Note: the PDK is modified. The flow below ran on IHP SG13G2 with a modified .lib file, in which the cells' delays, pin capacitances and power were randomly rescaled. The results are therefore not those of the original IHP SG13G2. The other PDK files (.lef, .gds, wire RC) are unchanged.

==> src/rtl/fifo_stream_pkg.sv <==
// Shared constants and helpers for the FIFO stream reader and its holding queue.
package fifo_stream_pkg;

   localparam int PKT_CNT_W = 16;
   localparam int Q_DEPTH   = 3;

   // Advance a ring pointer, wrapping back to zero at depth.
   function automatic int unsigned ring_next(input int unsigned ptr, input int unsigned depth);
      return (ptr + 32'd1 >= depth) ? 32'd0 : ptr + 32'd1;
   endfunction

endpackage

==> src/rtl/stream_regq.sv <==
// Small register-based FIFO queue with head/tail ring pointers and an occupancy count.
// A push and a pop in the same cycle are legal even when full.
module stream_regq
   import fifo_stream_pkg::*;
#(
   parameter int DataWidth = 32,
   parameter int Depth     = Q_DEPTH
) (
   input  logic                         clk,
   input  logic                         i_rst_n,
   input  logic                         i_push,
   input  logic [DataWidth-1:0]         i_push_data,
   input  logic                         i_pop,
   output logic [DataWidth-1:0]         o_head_data,
   output logic [$clog2(Depth+1)-1:0]   o_occ
);

   localparam int PtrW = (Depth > 1) ? $clog2(Depth) : 1;
   localparam int OccW = $clog2(Depth + 1);

   typedef logic [PtrW-1:0] ptr_t;

   logic [DataWidth-1:0] mem_q [Depth];
   ptr_t                 head_q, head_d;
   ptr_t                 tail_q, tail_d;
   logic [OccW-1:0]      occ_q, occ_d;
   logic                 do_pop;
   logic                 do_push;

   assign do_pop      = i_pop && (occ_q != '0);
   assign do_push     = i_push && ((occ_q != OccW'(Depth)) || do_pop);
   assign o_head_data = mem_q[head_q];
   assign o_occ       = occ_q;

   // NOTE: every variable gets a default at the top of always_comb so no path leaves it unassigned and infers a latch.
   always_comb begin
      head_d = head_q;
      tail_d = tail_q;
      if (do_push) tail_d = ptr_t'(ring_next(32'(tail_q), Depth));
      if (do_pop)  head_d = ptr_t'(ring_next(32'(head_q), Depth));
      occ_d = occ_q + OccW'(do_push) - OccW'(do_pop);
   end

   // NOTE: sequential state uses non-blocking assignments so every flop samples pre-edge values.
   always_ff @(posedge clk or negedge i_rst_n) begin
      if (!i_rst_n) begin
         head_q <= '0;
         tail_q <= '0;
         occ_q  <= '0;
      end else begin
         head_q <= head_d;
         tail_q <= tail_d;
         occ_q  <= occ_d;
      end
   end

   // NOTE: storage is deliberately not reset; occupancy alone decides which entries are meaningful.
   always_ff @(posedge clk) begin
      if (do_push) mem_q[tail_q] <= i_push_data;
   end

endmodule

==> src/rtl/fifo_stream_reader.sv <==
// Drains a synchronous FIFO with one-cycle read latency into a valid/ready stream,
// absorbing the latency in a 3-entry holding queue and framing packets of PacketLen beats.
module fifo_stream_reader
   import fifo_stream_pkg::*;
#(
   parameter int DataWidth = 32,
   parameter int PacketLen = 16
) (
   input  logic                 clk,
   input  logic                 i_rst_n,
   input  logic                 i_fifo_empty,
   input  logic [DataWidth-1:0] i_fifo_data,
   output logic                 o_fifo_read,
   output logic                 o_valid,
   output logic [DataWidth-1:0] o_data,
   output logic                 o_last,
   input  logic                 i_ready,
   output logic [PKT_CNT_W-1:0] o_pkt_count
);

   localparam int BeatW = (PacketLen > 1) ? $clog2(PacketLen) : 1;
   localparam int OccW  = $clog2(Q_DEPTH + 1);

   typedef logic [BeatW-1:0] beat_cnt_t;

   localparam beat_cnt_t LastBeat = beat_cnt_t'(PacketLen - 1);

   logic                 inflight_q, inflight_d;
   beat_cnt_t            beat_q, beat_d;
   logic [PKT_CNT_W-1:0] pkt_q, pkt_d;
   logic [OccW-1:0]      occ;
   logic [OccW:0]        committed;
   logic                 pop;

   // Words already queued plus the one still in the FIFO's read pipeline; never looks at i_ready.
   assign committed   = {1'b0, occ} + {{OccW{1'b0}}, inflight_q};
   assign o_fifo_read = i_rst_n && !i_fifo_empty && (committed < (OccW + 1)'(Q_DEPTH));

   assign o_valid     = (occ != '0);
   assign o_last      = o_valid && (beat_q == LastBeat);
   assign pop         = o_valid && i_ready;
   assign o_pkt_count = pkt_q;

   stream_regq #(
      .DataWidth (DataWidth),
      .Depth     (Q_DEPTH)
   ) u_queue (
      .clk         (clk),
      .i_rst_n     (i_rst_n),
      .i_push      (inflight_q),
      .i_push_data (i_fifo_data),
      .i_pop       (pop),
      .o_head_data (o_data),
      .o_occ       (occ)
   );

   always_comb begin
      inflight_d = o_fifo_read;
      beat_d     = beat_q;
      pkt_d      = pkt_q;
      if (pop) begin
         beat_d = (beat_q == LastBeat) ? '0 : beat_q + beat_cnt_t'(1);
         if (o_last) pkt_d = pkt_q + PKT_CNT_W'(1);
      end
   end

   always_ff @(posedge clk or negedge i_rst_n) begin
      if (!i_rst_n) begin
         inflight_q <= 1'b0;
         beat_q     <= '0;
         pkt_q      <= '0;
      end else begin
         inflight_q <= inflight_d;
         beat_q     <= beat_d;
         pkt_q      <= pkt_d;
      end
   end

endmodule

==> config.mk <==
export PLATFORM = ihp-sg13g2
export DESIGN_NAME = fifo_stream_reader
export DESIGN_NICKNAME = d
export VERILOG_FILES = /design/src/rtl/fifo_stream_pkg.sv /design/src/rtl/stream_regq.sv /design/src/rtl/fifo_stream_reader.sv
export SDC_FILE = /design/constraint.sdc
export NUM_CORES = 1
export LEC_CHECK = 0
export BUFFER_PORTS_ARGS = -buffer_cell sg13g2_buf_2
export CORE_ASPECT_RATIO = 1.25
export CORE_MARGIN = 22
export CORE_UTILIZATION = 47
export CTS_CLUSTER_SIZE = 4
export DETAILED_ROUTE_END_ITERATION = 12
export LIB_FILES = /design/modified/sg13g2_stdcell_typ_1p20V_25C.lib
export PLACE_DENSITY = 0.7
export SLEW_MARGIN = 5
export SYNTH_ARGS = -nofsm -noshare
export SYNTH_HDL_FRONTEND = slang
export SYNTH_SLANG_ARGS = --single-unit
==> constraint.sdc <==
create_clock -name clk -period 1.7 [get_ports clk]
set_input_delay 0.085 -clock clk [delete_from_list [all_inputs] [get_ports clk]]
set_output_delay 0.085 -clock clk [all_outputs]
set_load 0.005 [all_outputs]
==> ihp-sg13g2_excerpts/config.mk <==
# Some lines of ihp-sg13g2/config.mk
# A value set with ?= is a default, which the design's own settings replace.
export DONT_USE_CELLS += \
sg13g2_lgcp_1 \
sg13g2_sighold \
sg13g2_slgcp_1 \
sg13g2_dfrbp_2
export MIN_ROUTING_LAYER    ?= Metal2
export MAX_ROUTING_LAYER    ?= Metal5
==> ihp-sg13g2_excerpts/tech.lef <==
# Some lines of ihp-sg13g2/lef/sg13g2_tech.lef
LAYER Metal1
  TYPE ROUTING ;
  DIRECTION HORIZONTAL ;
  PITCH 0.42 ;
  WIDTH 0.16 ;
END Metal1
LAYER Metal2
  TYPE ROUTING ;
  DIRECTION VERTICAL ;
  PITCH 0.48 ;
  WIDTH 0.20 ;
END Metal2
LAYER Metal3
  TYPE ROUTING ;
  DIRECTION HORIZONTAL ;
  PITCH 0.42 ;
  WIDTH 0.20 ;
END Metal3
LAYER Metal4
  TYPE ROUTING ;
  DIRECTION VERTICAL ;
  PITCH 0.48 ;
  WIDTH 0.20 ;
END Metal4
LAYER Metal5
  TYPE ROUTING ;
  DIRECTION HORIZONTAL ;
  PITCH 0.42 ;
  WIDTH 0.20 ;
END Metal5
# Some lines of ihp-sg13g2/lef/sg13g2_stdcell.lef
SITE CoreSite
  CLASS CORE ;
  SIZE 0.48 BY 3.78 ;
END CoreSite
==> ihp-sg13g2_excerpts/setRC.tcl <==
# Some lines of ihp-sg13g2/setRC.tcl
# kohm/um and pF/um, for estimates until the routed wires are extracted.
set_layer_rc -layer Metal2 -resistance 2.53519E-03 -capacitance 1.69121E-04
set_layer_rc -layer Metal3 -resistance 1.54329E-03 -capacitance 1.82832E-04
set_layer_rc -layer Metal4 -resistance 6.31424E-04 -capacitance 1.66454E-04
set_layer_rc -layer Metal5 -resistance 6.84051E-04 -capacitance 8.57431E-05
set_wire_rc -signal -resistance 2.07259E-03 -capacitance 1.73072E-04
set_wire_rc -clock -resistance 2.48603E-03 -capacitance 1.44812E-04
==> ihp-sg13g2_excerpts/modified/cells.lib <==
/* modified .lib: these are not the original PDK's values */
/* Excerpt of the modified library that the flow read. It holds, for a selection of cell families,
   the type with the most instances after synthesis (run 1). Some cells of the worst setup path
   after synthesis (run 1) are included. Delay tables are given for some arcs of that path, cut to
   the rows and columns near its slews and loads. Of an arc's conditions, only those that set its
   delay on the path are kept. Further tables are examples, with their first few index points only.
   Everything else is left out. */
/* /design/modified/sg13g2_stdcell_typ_1p20V_25C.lib (modified) */
library (sg13g2_stdcell_typ_1p20V_25C) {
  delay_model : table_lookup;
  capacitive_load_unit (1,pf);
  leakage_power_unit : "1pW";
  time_unit : "1ns";
  voltage_unit : "1V";
  input_threshold_pct_fall : 50;
  input_threshold_pct_rise : 50;
  nom_voltage : 1.2;
  output_threshold_pct_fall : 50;
  output_threshold_pct_rise : 50;
  slew_lower_threshold_pct_fall : 20;
  slew_lower_threshold_pct_rise : 20;
  slew_upper_threshold_pct_fall : 80;
  slew_upper_threshold_pct_rise : 80;
  power_lut_template (POWER_7x7ds1) {
    variable_1 : input_transition_time;
    variable_2 : total_output_net_capacitance;
  }
  lu_table_template (TIMING_DELAY_7x7ds1) {
    variable_1 : input_net_transition;
    variable_2 : total_output_net_capacitance;
  }
  power_lut_template (passive_POWER_7x1ds1) {
    variable_1 : input_transition_time;
  }
  cell (sg13g2_a21oi_1) {
    area : 9.072;
    cell_leakage_power : 122.49;
    pin (Y) {
      direction : "output";
      function : "!((A1*A2)+B1)";
      max_capacitance : 0.3;
      timing () {
        related_pin : "A1";
        timing_sense : negative_unate;
        timing_type : combinational;
        cell_rise (TIMING_DELAY_7x7ds1) {
          index_1 ("0.0186, 0.0966, 0.174");
          index_2 ("0.001, 0.0234, 0.039");
          values ( \
            "0.0281461, 0.107222, 0.161242", \
            "0.0435887, 0.126697, 0.180971", \
            "0.052042, 0.143071, 0.198036" \
          );
        }
      }
    }
    pin (A1) {
      direction : "input";
      capacitance : 0.00304406;
    }
    pin (A2) {
      direction : "input";
      capacitance : 0.00307998;
    }
    pin (B1) {
      direction : "input";
      capacitance : 0.00290707;
    }
  }
  cell (sg13g2_and3_1) {
    area : 12.7008;
    cell_leakage_power : 107.063;
    pin (X) {
      direction : "output";
      function : "(A*B*C)";
      max_capacitance : 0.3;
      timing () {
        related_pin : "A";
        timing_sense : positive_unate;
        timing_type : combinational;
        cell_rise (TIMING_DELAY_7x7ds1) {
          index_1 ("0.0186, 0.0966");
          index_2 ("0.001, 0.0234");
          values ( \
            "0.0737183, 0.135717", \
            "0.099794, 0.162211" \
          );
        }
      }
    }
    pin (A) {
      direction : "input";
      capacitance : 0.00192715;
    }
    pin (B) {
      direction : "input";
      capacitance : 0.00191095;
    }
    pin (C) {
      direction : "input";
      capacitance : 0.00191708;
    }
  }
  cell (sg13g2_buf_1) {
    area : 7.2576;
    cell_leakage_power : 94.8726;
    pin (X) {
      direction : "output";
      function : "A";
      max_capacitance : 0.3;
    }
    pin (A) {
      direction : "input";
      capacitance : 0.00178808;
    }
  }
  cell (sg13g2_buf_8) {
    area : 23.5872;
    pin (X) {
      direction : "output";
      function : "A";
      max_capacitance : 2.4;
      timing () {
        related_pin : "A";
        timing_sense : positive_unate;
        timing_type : combinational;
        cell_rise (TIMING_DELAY_7x7ds1) {
          index_1 ("0.0186, 0.0966");
          index_2 ("0.001, 0.1872");
          values ( \
            "0.0363158, 0.0836622", \
            "0.060891, 0.109002" \
          );
        }
      }
    }
    pin (A) {
      direction : "input";
      capacitance : 0.00676697;
    }
  }
  cell (sg13g2_dfrbpq_1) {
    area : 48.9888;
    cell_leakage_power : 275.679;
    pin (Q) {
      direction : "output";
      function : "IQ";
      max_capacitance : 0.3;
      timing () {
        related_pin : "CLK";
        timing_sense : non_unate;
        timing_type : rising_edge;
        cell_rise (TIMING_DELAY_7x7ds1) {
          index_1 ("0.0186, 0.0966");
          index_2 ("0.001, 0.0234");
          values ( \
            "0.135991, 0.192754", \
            "0.168678, 0.225941" \
          );
        }
      }
    }
    pin (CLK) {
      direction : "input";
      capacitance : 0.00227114;
      internal_power () {
        rise_power (passive_POWER_7x1ds1) {
          index_1 ("0.0186, 0.0966, 0.174");
          values ( \
            "0.0111573, 0.0107671, 0.0107938" \
          );
        }
      }
    }
    pin (D) {
      direction : "input";
      capacitance : 0.00116409;
    }
    pin (RESET_B) {
      direction : "input";
      capacitance : 0.00417106;
    }
    ff (IQ,IQN) {
      clear : "RESET_B'";
      clocked_on : "CLK";
      next_state : "D";
    }
  }
  cell (sg13g2_inv_1) {
    area : 5.4432;
    cell_leakage_power : 34.6518;
    pin (Y) {
      direction : "output";
      function : "!(A)";
      max_capacitance : 0.3;
      timing () {
        related_pin : "A";
        timing_sense : negative_unate;
        timing_type : combinational;
        cell_rise (TIMING_DELAY_7x7ds1) {
          index_1 ("0.0186, 0.0966, 0.174");
          index_2 ("0.001, 0.0234, 0.039");
          values ( \
            "0.0137783, 0.0568809, 0.0858518", \
            "0.0266884, 0.0853439, 0.115469", \
            "0.0331377, 0.10789, 0.141529" \
          );
        }
      }
    }
    pin (A) {
      direction : "input";
      capacitance : 0.00306817;
    }
  }
  cell (sg13g2_mux2_1) {
    area : 18.144;
    cell_leakage_power : 209.388;
    pin (X) {
      direction : "output";
      function : "(!S*A0)+(S*A1)";
      max_capacitance : 0.3;
      timing () {
        related_pin : "A0";
        timing_sense : positive_unate;
        timing_type : combinational;
        cell_rise (TIMING_DELAY_7x7ds1) {
          index_1 ("0.0186, 0.0966, 0.174");
          index_2 ("0.001, 0.0234, 0.039");
          values ( \
            "0.0466575, 0.0883638, 0.114579", \
            "0.0676308, 0.109534, 0.135806", \
            "0.081903, 0.124333, 0.15069" \
          );
        }
      }
      internal_power () {
        related_pin : "S";
        rise_power (POWER_7x7ds1) {
          index_1 ("0.0186, 0.0966, 0.174");
          index_2 ("0.001, 0.0234, 0.039");
          values ( \
            "0.00499222, 0.00520155, 0.00521668", \
            "0.00494199, 0.0051407, 0.00517282", \
            "0.00492483, 0.0050846, 0.00511848" \
          );
        }
      }
    }
    pin (A0) {
      direction : "input";
      capacitance : 0.00236347;
    }
    pin (A1) {
      direction : "input";
      capacitance : 0.00245192;
    }
    pin (S) {
      direction : "input";
      capacitance : 0.00429276;
    }
  }
  cell (sg13g2_nand2_1) {
    area : 7.2576;
    cell_leakage_power : 42.2477;
    pin (Y) {
      direction : "output";
      function : "!(A*B)";
      max_capacitance : 0.3;
    }
    pin (A) {
      direction : "input";
      capacitance : 0.00202015;
    }
    pin (B) {
      direction : "input";
      capacitance : 0.00208468;
    }
  }
  cell (sg13g2_nand4_1) {
    area : 10.8864;
    pin (Y) {
      direction : "output";
      function : "!(A*B*C*D)";
      max_capacitance : 0.3;
      timing () {
        related_pin : "B";
        timing_sense : negative_unate;
        timing_type : combinational;
        cell_fall (TIMING_DELAY_7x7ds1) {
          index_1 ("0.0186, 0.0966, 0.174, 0.3294");
          index_2 ("0.001, 0.0234");
          values ( \
            "0.0569786, 0.199358", \
            "0.0776836, 0.22498", \
            "0.0924288, 0.249276", \
            "0.113734, 0.293462" \
          );
        }
      }
    }
    pin (A) {
      direction : "input";
      capacitance : 0.00200972;
    }
    pin (B) {
      direction : "input";
      capacitance : 0.00210724;
    }
    pin (C) {
      direction : "input";
      capacitance : 0.00212035;
    }
    pin (D) {
      direction : "input";
      capacitance : 0.00209954;
    }
  }
  cell (sg13g2_nor2b_1) {
    area : 9.072;
    cell_leakage_power : 100.299;
    pin (Y) {
      direction : "output";
      function : "!(A+!B_N)";
      max_capacitance : 0.3;
      internal_power () {
        related_pin : "B_N";
        rise_power (POWER_7x7ds1) {
          index_1 ("0.0186, 0.0966");
          index_2 ("0.001, 0.0234, 0.039");
          values ( \
            "0.00323072, 0.00335457, 0.00334572", \
            "0.00315695, 0.00331547, 0.00338484" \
          );
        }
      }
    }
    pin (A) {
      direction : "input";
      capacitance : 0.00225108;
    }
    pin (B_N) {
      direction : "input";
      capacitance : 0.00174477;
    }
  }
  cell (sg13g2_nor4_2) {
    area : 21.7728;
    pin (Y) {
      direction : "output";
      function : "!(A+B+C+D)";
      max_capacitance : 0.6;
      timing () {
        related_pin : "C";
        timing_sense : negative_unate;
        timing_type : combinational;
        cell_rise (TIMING_DELAY_7x7ds1) {
          index_1 ("0.0186, 0.0966");
          index_2 ("0.001, 0.0468");
          values ( \
            "0.0649576, 0.260219", \
            "0.0817671, 0.278767" \
          );
        }
      }
    }
    pin (A) {
      direction : "input";
      capacitance : 0.00443434;
    }
    pin (B) {
      direction : "input";
      capacitance : 0.00440221;
    }
    pin (C) {
      direction : "input";
      capacitance : 0.00436749;
    }
    pin (D) {
      direction : "input";
      capacitance : 0.00426116;
    }
  }
  cell (sg13g2_o21ai_1) {
    area : 9.072;
    cell_leakage_power : 78.5168;
    pin (Y) {
      direction : "output";
      function : "!((A1+A2)*B1)";
      max_capacitance : 0.3;
      timing () {
        related_pin : "A1";
        timing_sense : negative_unate;
        timing_type : combinational;
        cell_rise (TIMING_DELAY_7x7ds1) {
          index_1 ("0.0186, 0.0966, 0.174");
          index_2 ("0.001, 0.0234");
          values ( \
            "0.0380997, 0.127467", \
            "0.0543485, 0.145938", \
            "0.0649139, 0.161746" \
          );
        }
      }
    }
    pin (A1) {
      direction : "input";
      capacitance : 0.00293325;
    }
    pin (A2) {
      direction : "input";
      capacitance : 0.00290632;
    }
    pin (B1) {
      direction : "input";
      capacitance : 0.00279238;
    }
  }
  cell (sg13g2_or3_1) {
    area : 12.7008;
    cell_leakage_power : 113.388;
    pin (X) {
      direction : "output";
      function : "(A+B+C)";
      max_capacitance : 0.3;
      timing () {
        related_pin : "A";
        timing_sense : positive_unate;
        timing_type : combinational;
        cell_rise (TIMING_DELAY_7x7ds1) {
          index_1 ("0.0186, 0.0966");
          index_2 ("0.001, 0.0234, 0.039");
          values ( \
            "0.0555185, 0.113689, 0.15128", \
            "0.0906801, 0.14919, 0.186746" \
          );
        }
      }
    }
    pin (A) {
      direction : "input";
      capacitance : 0.00264611;
    }
    pin (B) {
      direction : "input";
      capacitance : 0.00257818;
    }
    pin (C) {
      direction : "input";
      capacitance : 0.00245114;
    }
  }
  cell (sg13g2_tiehi) {
    area : 7.2576;
    cell_leakage_power : 42.9689;
    pin (L_HI) {
      direction : "output";
      function : "1";
    }
  }
  cell (sg13g2_xnor2_1) {
    area : 14.5152;
    cell_leakage_power : 175.29;
    pin (Y) {
      direction : "output";
      function : "!(A^B)";
      max_capacitance : 0.3;
      timing () {
        related_pin : "B";
        timing_sense : positive_unate;
        timing_type : combinational;
        when : "A";
        cell_fall (TIMING_DELAY_7x7ds1) {
          index_1 ("0.0186, 0.0966");
          index_2 ("0.001, 0.0234");
          values ( \
            "0.0669041, 0.151767", \
            "0.0966809, 0.183788" \
          );
        }
      }
    }
    pin (A) {
      direction : "input";
      capacitance : 0.0047223;
    }
    pin (B) {
      direction : "input";
      capacitance : 0.00427418;
    }
  }
}
The following results are with the modified .lib, not the original.
Yosys cells after proc, flatten, opt, wreduce, memory -nomap -nowiden
Memory sizes are Yosys's and may differ from the RTL's.
Cells that the tools add are included.
{ "word_totals": {"reg_bits": 27, "ram_bits": 96, "elab_cells": 34, "n_memories": 1} }
{ "memory_table": {"columns": ["name", "depth", "word_bits", "read_ports", "rd_ports_with_merged_regs", "write_ports", "line_no", "source"], "rows": [
  ["u_queue.mem_q", 3, 32, 1, 0, 1, "stream_regq.sv:23", "logic [DataWidth-1:0] mem_q [Depth];"]
]} }
{ "classes": {"add_sub_neg": 7, "n_lt_le_gt_ge": 3, "eq_ne": 2, "n_mux": 5, "n_reduce_logical": 10} }
{ "ops": {"columns": ["operator", "count"], "rows": [
  ["16-bit by 1-bit adder with 16-bit output (second input constant)", 1],
  ["2-bit by 1-bit adder with 3-bit output (second input constant)", 2],
  ["3-bit by 2-bit >= comparator with 1-bit output (second input constant)", 2],
  ["1-bit logical AND", 6],
  ["4-bit by 1-bit adder with 4-bit output (second input constant)", 1],
  ["4-bit equality test (second input constant)", 1],
  ["2-bit 2-to-1 mux", 2],
  ["4-bit 2-to-1 mux", 1],
  ["2-bit by 1-bit adder with 3-bit output", 1],
  ["3-bit by 2-bit less-than comparator with 1-bit output (second input constant)", 1],
  ["2-bit by 1-bit adder with 2-bit output", 1],
  ["1-bit 2-to-1 mux", 2],
  ["2-bit != test (second input constant)", 1],
  ["2-bit AND reduction", 1],
  ["2-bit nonzero test", 1],
  ["2-bit by 1-bit subtractor with 2-bit output", 1],
  ["1-bit logical NOT", 1],
  ["1-bit logical OR", 1]
]} }

Logic depth before layout (Yosys ltp)
Gate-level depths: netlist (run 1).
{ "depth": {"depth_word": 7, "ltp_mapped": 7} }

Modules after synthesis
A second synthesis (run 1) with hierarchy kept.
{ "unflattened": {"hier_cells": 454, "area_unflattened_um2": 10251.4} }
{ "modules_own_cells": {"columns": ["mod", "instances", "cells_each", "area_per_inst_um2", "seq_area_each_um2"], "rows": [
  ["stream_regq", 1, 377, 8603.9, 4996.9],
  ["fifo_stream_reader", 1, 77, 1647.5, 1028.8]
]} }

Worst setup path before layout (run 1)
Ideal clock, no wire load.
{ "synth_timing": {"path_type": "register to register", "startpoint": "reg pkt_q[1], in the netlist o_pkt_count[1]", "endpoint": "reg pkt_q[14], in the netlist o_pkt_count[14]", "setup_time_ps": 105, "t_arrival_ps": 651, "path_slack_ps": 944, "stages_incl_launch_ff": 6, "path_buffers": 1, "period_less_slack_ps": 756, "path_cell_list": "dfrbpq_1 -> buf_8 -> nand4_1 -> nor4_2 -> nand4_1 -> xnor2_1"} }
{ "synth_between": {"elab_chain_cells": 1} }
{ "synth_lines": {"columns": ["element", "line_no", "source"], "rows": [
  ["from (decl)", "fifo_stream_reader.sv:30", "logic [PKT_CNT_W-1:0] pkt_q, pkt_d;"],
  ["from (signal assigned)", "fifo_stream_reader.sv:75", "pkt_q <= pkt_d;"],
  ["16-bit by 1-bit adder with 16-bit output", "fifo_stream_reader.sv:63", "if (o_last) pkt_d = pkt_q + PKT_CNT_W'(1);"]
]} }
No other way between the ends.
A chain may end at the register's enable or synchronous reset.

Worst setup path in the final report (run 1)
{ "layout_timing": {"startpoint": "reg u_queue.occ_q[1], in the netlist u_queue.o_occ[1]", "endpoint": "mem u_queue.mem_q[0][28]"} }
{ "layout_between": {"elab_chain_cells": 7, "word_cells_on_any_way": 8} }
{ "layout_lines": {"columns": ["element", "line_no", "source"], "rows": [
  ["from (decl)", "stream_regq.sv:26", "logic [OccW-1:0] occ_q, occ_d;"],
  ["from (signal assigned)", "stream_regq.sv:49", "occ_q <= '0;"],
  ["from (signal assigned)", "stream_regq.sv:53", "occ_q <= occ_d;"],
  ["2-bit nonzero test", "stream_regq.sv:30, fifo_stream_reader.sv:39", null],
  ["1-bit logical AND", "fifo_stream_reader.sv:41", "assign pop = o_valid && i_ready;"],
  ["1-bit logical AND", "stream_regq.sv:30", "assign do_pop = i_pop && (occ_q != '0);"],
  ["1-bit logical OR (*)", "stream_regq.sv:31", "assign do_push = i_push && ((occ_q != OccW'(Depth)) || do_pop);"],
  ["1-bit logical AND (*)", "stream_regq.sv:31", null],
  ["1-bit 2-to-1 mux (*)", "stream_regq.sv:59", "if (do_push) mem_q[tail_q] <= i_push_data;"],
  ["1-bit 2-to-1 mux (not written as such) (*)", "stream_regq.sv:59", null],
  ["to (decl)", "stream_regq.sv:23", null]
]} }
Every way passes the cells marked *; elsewhere a longest branch is shown, timed or not.

Cells and area after synthesis (run 1), for the excerpt's cell types
{ "synth_cells_by_type": {"columns": ["cell", "count", "total_area_um2"], "rows": [
  ["dfrbpq_1", 123, 6025.6],
  ["mux2_1", 96, 1741.8],
  ["nand2_1", 44, 319.3],
  ["nor2b_1", 37, 335.7],
  ["o21ai_1", 37, 335.7],
  ["a21oi_1", 33, 299.4],
  ["buf_1", 20, 145.2],
  ["xnor2_1", 16, 232.2],
  ["nand4_1", 6, 65.3],
  ["and3_1", 4, 50.8],
  ["buf_8", 3, 70.8],
  ["inv_1", 3, 16.3],
  ["nor4_2", 1, 21.8],
  ["or3_1", 1, 12.7],
  ["tiehi", 1, 7.3],
  ["types not in the excerpt (11)", 40, 404.6],
  ["total", 465, 10084.4]
]} }

Worst setup path after synthesis (run 1), arc by arc
Ideal clock, no wire load.
{ "synth_launch": {"path_type": "register to register", "launch_clk_at_ns": 0.0000} }
{ "synth_arcs": {"columns": ["cell", "arc", "edge_in_out", "in_slew_ns", "load_cap_pF", "cell_delay_ns", "out_arrival_ns"], "rows": [
  ["dfrbpq_1", "CLK to Q", "rise to rise", 0.0000, 0.0119, 0.1557, 0.1557],
  ["buf_8", "A to X", "rise to rise", 0.0513, 0.0172, 0.0508, 0.2065],
  ["nand4_1", "D to Y", "rise to fall", 0.0154, 0.0044, 0.0868, 0.2932],
  ["nor4_2", "C to Y", "fall to rise", 0.0733, 0.0192, 0.1548, 0.4480],
  ["nand4_1", "B to Y", "rise to fall", 0.1580, 0.0043, 0.1119, 0.5599],
  ["xnor2_1", "B to Y", "fall to fall", 0.0800, 0.0012, 0.0910, 0.6509]
]} }
{ "synth_capture": {"t_arrival_ns": 0.6509, "t_required_ns": 1.5947, "path_slack_ns": 0.9438} }

The following results are with the modified .lib, not the original.
==> impl_metrics.yaml, run 1 <==
detailed_routing:
  drt_wl_total_um: 17700
  dr.pass1.iters: 4
  vias: 3803
  wl_per_cell_um: 24.9
  drc_errors: 0
  via_per_inst: 5.33
  ant_nets: 0
  drt_iter0_drc: 142
sta:
  fmax_mhz: 952
  drv_fanout: 1
  finalSetupViolCount: 0
  tightest_slew_ps: 231
  drv_slew: 0
  finalCriticalPeriod_ps: 1050
  rsz0062_at_grt: "no"
  final.setup.tns_ps: 0
  hold_viol: 0
  fin_crit_sh_pct: 61.8
  skew_ps: 7.02
  slew_headroom_pct: 90.8
critical_path:
  cp_max_fo: 8
  cp_cell_sequence: "nand2_1, o21ai_1, or3_1, buf_1, buf_1, mux2_1"
  cpMaxStageDelayCell: "dfrbpq_1"
  cp-start-kind: "register"
  critPathKind: "reg2reg"
  cpMostUsedCell: "buf_1"
  worst-path-buf-inv: 2
  cp.arrival_ps: 1150
  cp.required_ps: 1800
  end_kind: "register"
  critical_path.max_stage_delay_ps: 210
  crit_family: "buffers and inverters"
logic_synthesis:
  yosysWarningCount: 1
  ys_ff_latch: 123
  yosysSeqAreaShare_pct: 59.8
  synth_cell_type_count: 26
  synth_area_per_cell_um2: 21.7
  syn_area_um2: 10100
  synthCells: 465
layout:
  area_delta_synth_final_pct: 31.1
  num_antenna_cells: 0
  drive_gt1_share_pct: 19.9
  fill_cells: 1031
  nNetsFinal: 746
  finalInstanceArea_um2: 13200
  layout_commonest_cell: "dfrbpq_1"
  mostFrequentLayoutCells: "dfrbpq_1, mux2_1, tiehi, buf_2, nand2_1"
clock_tree:
  clk_path_buf_depth: 3
  cts_inserted_buffers: 49
  htree_num_levels: 5
  cts.sinks: 123
  clock_latency_ps: 200
  cts_tree: "done"
  clk_pin_slew_ps: 10
  root_buffer: "buf_8"
power_and_ir_drop:
  finalPower_mw: 11.4
  ir_worst_vdd_mv: 12.1
  p_per_area_nw_per_um2: 862
  power.leakage_nw: 449
floorplan:
  die_h_um: 208
  pin_count: 87
  row_count: 43
  die_w_um: 175
  start_util_pct: 47.5
  die_area_um2: 36400
  n_tap_cell: 0
  core_um2: 21200
placement:
  port_buffers: 86
  dp_hpwl_um: 13400
  postPlaceCellArea_um2: 11500
  gp_congestion: 0.520
flow_run:
  drv_cap: 0
global_routing:
  grt_max_degree: 17
  grt_usage_pct: 6.85
  overflow: 0
  grt_pass1_wl_um: 28000
  antenna_found_initial: 0
  grt_pass1_vias: 4124
hold_path:
  holdCritPathClass: "in2reg"
status:
  violations: "fanout limit"
  status: "complete, but fails checks"
## routing by layer
| layer | track usage [%] | wire length, um | vias to the layer above |
|---|---|---|---|
| Metal5 | 0 | 0 | - |
| Metal4 | 0 | 122 | 0 |
| Metal3 | 10.5 | 7590 | 34 |
| Metal2 | 17.9 | 10000 | 1674 |
| Metal1 | - | - | 2095 |
## worst register-to-register path, stage by stage (launching register included)
cell and delay [ps]:
dfrbpq_1 210, nand2_1 60, o21ai_1 90, or3_1 160
buf_1 140, buf_1 170, mux2_1 120
## synthesized netlist by cell type
cell      instances  share of area, %
a21o_1            1              0.13
a21oi_1          33               3.0
and2_1            4              0.36
and3_1            4              0.50
buf_1            20               1.4
buf_2             9              0.81
buf_4             2              0.29
buf_8             3              0.70
dfrbpq_1        123                60
inv_1             3              0.16
mux2_1           96                17
nand2_1          44               3.2
nand2b_1          5              0.45
nand3_1           6              0.54
nand4_1           6              0.65
nor2_1            4              0.29
nor2b_1          37               3.3
nor3_1            2              0.18
nor3_2            1              0.16
nor4_2            1              0.22
o21ai_1          37               3.3
or2_1             1             0.090
or3_1             1              0.13
tiehi             1             0.072
xnor2_1          16               2.3
xor2_1            5              0.72
## worst paths after layout
| check | from | endpoint | slack, ps | depth (start not counted) |
|---|---|---|---|---|
| worst max-delay path | u_queue.o_occ[1] | u_queue.mem_q[0][28] | 650 | 6 |
| worst min-delay path | i_fifo_empty | inflight_q | 20 | 3 |
| worst max register to register | u_queue.o_occ[1] | u_queue.mem_q[0][28] | 650 | 6 |
| worst min register to register | o_pkt_count[15] | o_pkt_count[15] | 230 | 1 |
| max in group asynchronous | i_rst_n | beat_q[3] | 1230 | 4 |
| min in group asynchronous | i_rst_n | o_pkt_count[12] | 50 | 1 |
## power by group
| part | internal (mW) | total, mW | switching, mW |
|---|---|---|---|
| clock | 2.29 | 3.20 | 0.912 |
| combinational | 1.02 | 2.10 | 1.08 |
| sequential | 5.68 | 6.09 | 0.404 |
## cell type report
| type | instances | area (um2) | area share [%] |
|---|---|---|---|
| clock buffer | 54 | 1550 | 11.7 |
| inverter | 3 | 16.3 | 0.124 |
| multi-input combinational | 304 | 3710 | 28.1 |
| sequential | 123 | 6030 | 45.6 |
| tie | 96 | 697 | 5.27 |
| timing repair buffer | 133 | 1220 | 9.24 |
## what timing repair did
item / CTS / global route
hold buffers: 1 / 10
gates resized for setup: 0 / 0
endpoints found under the setup margin: 0 / 0
setup buffers: 0 / 0
hold endpoints to repair: 1 / 20
## sequential cells by signal (all words and copies together) (netlist names)
signal and cells:
u_queue.tail_q 2, beat_q 4, o_pkt_count 16, u_queue.o_occ 2, u_queue.mem_q 96, u_queue.head_q 2, inflight_q 1
## cell families (layout without fill, tap and decap cells)
logic type	count (synthesis)	after routing	share of synthesized area, %
flops	123	123	59.8
mux	96	96	17.3
other cells	1	96	0.0720
simple gates	116	116	10.1
xor+xnor	21	21	3.02
buf+inv	37	190	3.40
compound gates	71	71	6.42
## per-stage QoR
step / hold WS, ps / std cells / setup WS [ps] / utilization [%]
after floorplan: 169 / 560 / 944 / -
after global placement: 218 / 648 / 714 / 54.1
after detailed placement: 219 / 648 / 650 / 54.1
after CTS: 0.268 / 703 / 639 / 61.5
after global routing: 0.430 / 713 / 551 / 62.3
final: 19.3 / 713 / 649 / 62.3
No activity file was read; power rests on OpenSTA's default activity.
==> run 2: changes to the inputs <==
--- a/config.mk
+++ b/config.mk
@@ -12,7 +12,7 @@
 export CTS_CLUSTER_SIZE = 4
 export DETAILED_ROUTE_END_ITERATION = 12
 export LIB_FILES = /design/modified/sg13g2_stdcell_typ_1p20V_25C.lib
-export PLACE_DENSITY = 0.7
+export PLACE_DENSITY = 0.72
 export SLEW_MARGIN = 5
 export SYNTH_ARGS = -nofsm -noshare
 export SYNTH_HDL_FRONTEND = slang
==> constraint.sdc (replaced) <==
create_clock -name clk -period 0.91 [get_ports clk]
set_input_delay 0.0455 -clock clk [delete_from_list [all_inputs] [get_ports clk]]
set_output_delay 0.0455 -clock clk [all_outputs]
set_load 0.005 [all_outputs]
The following results are with the modified .lib, not the original.
==> impl_metrics.yaml, run 2 (synthesis results as in run 1) <==
detailed_routing:
  via_per_inst: 5.28
  ant_nets: 0
  drc_errors: 0
  vias: 4013
  drt_iter0_drc: 169
  drt_wl_total_um: 18500
  wl_per_cell_um: 24.4
  dr.pass1.iters: 4
critical_path:
  cp_max_fo: 8
  r2r-end: "o_pkt_count[14]"
  cp-start-kind: "register"
  worstRegToRegCells: 6
  regToRegSetupSlack_ps: 60
  critical_path.max_stage_delay_ps: 170
  cp.required_ps: 1010
  cpMaxStageDelayCell: "dfrbpq_1"
  cpMostUsedCell: "nand4_1"
  critPathKind: "reg2reg"
  cp.arrival_ps: 950
  end_kind: "register"
  cp_cell_sequence: "nand4_1, buf_1, nor4_2, buf_2, nand4_1, xnor2_1"
  r2r-start: "beat_q[0]"
floorplan:
  core_um2: 21200
  die_area_um2: 36400
  pin_count: 87
  row_count: 43
  n_tap_cell: 0
  die_h_um: 208
  start_util_pct: 47.5
  die_w_um: 175
layout:
  layout_commonest_cell: "dfrbpq_1"
  final_core_util_pct: 65.0
  drive_gt1_share_pct: 19.6
  mostFrequentLayoutCells: "dfrbpq_1, buf_2, mux2_1, tiehi, buf_1"
  area_delta_synth_final_pct: 36.7
  largest-register: "u_queue.mem_q"
  nNetsFinal: 793
  finalInstanceArea_um2: 13800
  num_antenna_cells: 0
  largest_reg_flops: 96
clock_tree:
  root_buffer: "buf_8"
  clk_pin_slew_ps: 10
  cts_tree: "done"
  cts_inserted_buffers: 49
  clock_latency_ps: 210
  clk_path_buf_depth: 3
  htree_num_levels: 5
  cts.sinks: 123
flow_run:
  drv_cap: 0
placement:
  dp_hpwl_um: 13500
  gp_congestion: 0.529
  dp_slack_ps: 61.4
  postPlaceCellArea_um2: 11700
  port_buffers: 86
status:
  status: "complete, but fails checks"
  violations: "fanout limit"
sta:
  finalCriticalPeriod_ps: 849
  skew_ps: 14.0
  fin_ws_ps: 60.9
  slew_headroom_pct: 94.5
  drv_slew: 0
  tightest_slew_ps: 138
  final.setup.tns_ps: 0
  finalSetupViolCount: 0
  hold_viol: 0
  fmax_mhz: 1180
  fin_crit_sh_pct: 93.3
  drv_fanout: 1
global_routing:
  overflow: 0
  grt_pass1_wl_um: 29000
  antenna_found_initial: 0
  grt_max_degree: 17
  grt_usage_pct: 7.14
  grt_pass1_vias: 4407
hold_path:
  holdCritPathClass: "in2reg"
  hold_end: "u_queue.mem_q[1][6]"
  worstHoldPathCells: 3
  hold_path_startpoint: "i_fifo_data[6]"
power_and_ir_drop:
  p_per_area_nw_per_um2: 1550
  finalPower_mw: 21.4
  power.leakage_nw: 431
  ir_worst_vdd_mv: 60.1
## run 2: per-layer routing
| layer | wire length [um] | global-route usage, % | up-vias |
|---|---|---|---|
| Metal3 | 7370 | 10.3 | 41 |
| Metal5 | 0 | 0 | - |
| Metal1 | - | - | 2187 |
| Metal4 | 228 | 0 | 0 |
| Metal2 | 10900 | 19.5 | 1785 |
## run 2: cell type report
class	count	area, um2
inverter	3	16.3
tie	96	697
clock buffer	54	1550
multi-input combinational	304	3710
fill	998	7430
timing repair buffer	180	1790
sequential	123	6030
## run 2: repair_timing
| item | 4_1_cts | 5_1_grt |
|---|---|---|
| hold endpoints to repair | 98 | 5 |
| resized for setup | 0 | 1 |
| setup buffers | 0 | 1 |
| setup endpoints to repair | 0 | 3 |
| hold buffers | 34 | 1 |
## run 2: how the worst max path moves through the flow
stage	from	endpoint	slack (ps)	depth (start not counted)
after global placement	o_pkt_count[4]	o_pkt_count[15]	110	5
after CTS	beat_q[2]	o_pkt_count[14]	50	5
after global routing	beat_q[0]	o_pkt_count[4]	-20	6
after detailed placement	o_pkt_count[4]	o_pkt_count[14]	60	5
final	beat_q[0]	o_pkt_count[14]	60	6
after floorplan	o_pkt_count[1]	o_pkt_count[14]	150	5
## run 2: per-stage QoR
step                      std cells  hold WS, ps
final                           760          213
after floorplan                 560          130
after global placement          670          180
after detailed placement        670          179
after CTS                       758         2.20
after global routing            760          184
## run 2: critical path: cells and delay by family (launching register included)
family | cells | cell delay, ps
XOR/XNOR | 1 | 110
AND/OR/NAND/NOR | 3 | 300
buffers and inverters | 2 | 160
flip-flops | 1 | 170
## run 2: power breakdown
part / switching (mW) / internal, mW
clock: 1.74 / 4.28
sequential: 0.714 / 10.6
combinational: 2.06 / 2.00
==> run 3: changes to the inputs <==
--- a/config.mk
+++ b/config.mk
@@ -8,11 +8,10 @@
 export BUFFER_PORTS_ARGS = -buffer_cell sg13g2_buf_2
 export CORE_ASPECT_RATIO = 1.25
 export CORE_MARGIN = 22
-export CORE_UTILIZATION = 47
+export CORE_UTILIZATION = 35
 export CTS_CLUSTER_SIZE = 4
 export DETAILED_ROUTE_END_ITERATION = 12
 export LIB_FILES = /design/modified/sg13g2_stdcell_typ_1p20V_25C.lib
-export PLACE_DENSITY = 0.72
 export SLEW_MARGIN = 5
 export SYNTH_ARGS = -nofsm -noshare
 export SYNTH_HDL_FRONTEND = slang
The following results are with the modified .lib, not the original.
==> impl_metrics.yaml, run 3 (synthesis results as in run 1) <==
status:
  status: "complete, but fails checks"
  violations: "fanout limit"
critical_path:
  cpMostUsedCell: "buf_2"
  cp_max_fo: 8
  cpMaxStageDelayCell: "dfrbpq_1"
  end_kind: "register"
  critical_path.max_stage_delay_ps: 200
  critPathKind: "reg2reg"
  cp-start-kind: "register"
  cp.arrival_ps: 960
  cp.required_ps: 1010
  cp_cell_sequence: "nand2_1, o21ai_1, buf_2, or3_1, buf_2, buf_1, mux2_1"
sta:
  drv_fanout: 1
  skew_ps: 13.1
  slew_headroom_pct: 94.6
  fin_crit_sh_pct: 94.4
  drv_slew: 0
  finalCriticalPeriod_ps: 859
  hold_viol: 0
  finalSetupViolCount: 0
  tightest_slew_ps: 135
  final.setup.tns_ps: 0
  fmax_mhz: 1160
layout:
  layout_commonest_cell: "dfrbpq_1"
  num_antenna_cells: 0
  area_delta_synth_final_pct: 36.5
  largest-register: "u_queue.mem_q"
  drive_gt1_share_pct: 21.1
  multi_input_area_um2: 3710
  stdcell_count: 755
  mostFrequentLayoutCells: "dfrbpq_1, buf_2, mux2_1, tiehi, nand2_1"
  largest_reg_flops: 96
  nNetsFinal: 788
  regArea_um2: 6030
  fill_cells: 1614
  finalInstanceArea_um2: 13800
floorplan:
  start_util_pct: 35.2
  die_area_um2: 45800
  pin_count: 87
  die_w_um: 196
  n_tap_cell: 0
  row_count: 50
  core_um2: 28700
  die_h_um: 234
placement:
  dp.cells: 664
  gp_congestion: 0.529
  dp_hpwl_um: 13800
  postPlaceCellArea_um2: 11600
  port_buffers: 86
detailed_routing:
  vias: 3944
  drt_iter0_drc: 123
  wl_metal3_um: 8070
  drc_errors: 0
  metal2_length_um: 10000
  ant_nets: 0
  wl_per_cell_um: 24.1
  drt_wl_total_um: 18200
  routed-wl-metal4_um: 93
  dr.pass1.iters: 4
  via_per_inst: 5.22
clock_tree:
  root_buffer: "buf_8"
  clock_latency_ps: 210
  cts_inserted_buffers: 49
  clk_pin_slew_ps: 10
  cts.sinks: 123
  htree_num_levels: 5
  clk_path_buf_depth: 3
  cts_tree: "done"
global_routing:
  grt_pass1_wl_um: 29000
  antenna_found_initial: 0
  grt_usage_pct: 5.51
  grt_pass1_vias: 4412
  grt_max_degree: 17
  overflow: 0
power_and_ir_drop:
  p_per_area_nw_per_um2: 1550
  power.leakage_nw: 768
  ir_worst_vdd_mv: 18.7
flow_run:
  drv_cap: 0
hold_path:
  holdCritPathClass: "in2reg"
[run 3: critical path: cells and delay by family, from the launching register on]
kind / cells / cell delay (ps)
simple gates: 2 / 140
flops: 1 / 200
mux: 1 / 110
compound gates: 1 / 60
buf+inv: 3 / 250
[run 3: worst paths after layout]
path / startpoint / end / slack (ps) / depth (start not counted)
setup / recovery: u_queue.o_occ[1] / u_queue.mem_q[0][26] / 50 / 7
hold / removal: i_ready / u_queue.o_occ[1] / 30 / 4
setup reg to reg: u_queue.o_occ[1] / u_queue.mem_q[0][26] / 50 / 7
hold reg to reg: u_queue.mem_q[0][17] / u_queue.mem_q[0][17] / 230 / 1
max in group asynchronous: i_rst_n / u_queue.head_q[0] / 490 / 3
min in group asynchronous: i_rst_n / o_pkt_count[9] / 240 / 2
[run 3: timing repair]
| item | in CTS | in global routing |
|---|---|---|
| setup buffers | 0 | 3 |
| hold endpoints to repair | 101 | 0 |
| hold buffers | 34 | 0 |
| gates resized for setup | 0 | 2 |
| setup endpoints to repair | 0 | 29 |
[run 3: final cells by class]
type / count / share of cell area [%]
sequential: 123 / 43.8
multi-input combinational: 304 / 26.9
timing repair buffer: 175 / 12.8
clock buffer: 54 / 11.3
tie: 96 / 5.06
inverter: 3 / 0.119
[run 3: through the flow]
step                      setup WS, ps  hold slack [ps]  total power, mW  utilization (%)
after floorplan                    154              130             13.5                -
after global placement            86.8              178             15.2             40.6
after detailed placement          49.2              178             15.4             40.6
after CTS                         34.6             2.84             21.6             47.9
after global routing             -7.03             38.7             22.6             48.0
final                             51.3             28.6             21.4             48.0
[run 3: metal layers]
layer | GRT usage [%] | part of all wire, % | up-vias
Metal1 | - | - | 2181
Metal2 | 13.7 | 55 | 1736
Metal3 | 8.90 | 44 | 25
Metal4 | 0 | 0.51 | 2
Metal5 | 0 | 0.011 | -
[run 3: where the power goes]
part / total, mW / internal (mW) / switching [mW]
registers: 11.4 / 10.6 / 0.732
logic: 4.00 / 2.01 / 2.00
clock network: 6.02 / 4.28 / 1.74
total: 21.4 / 16.9 / 4.47
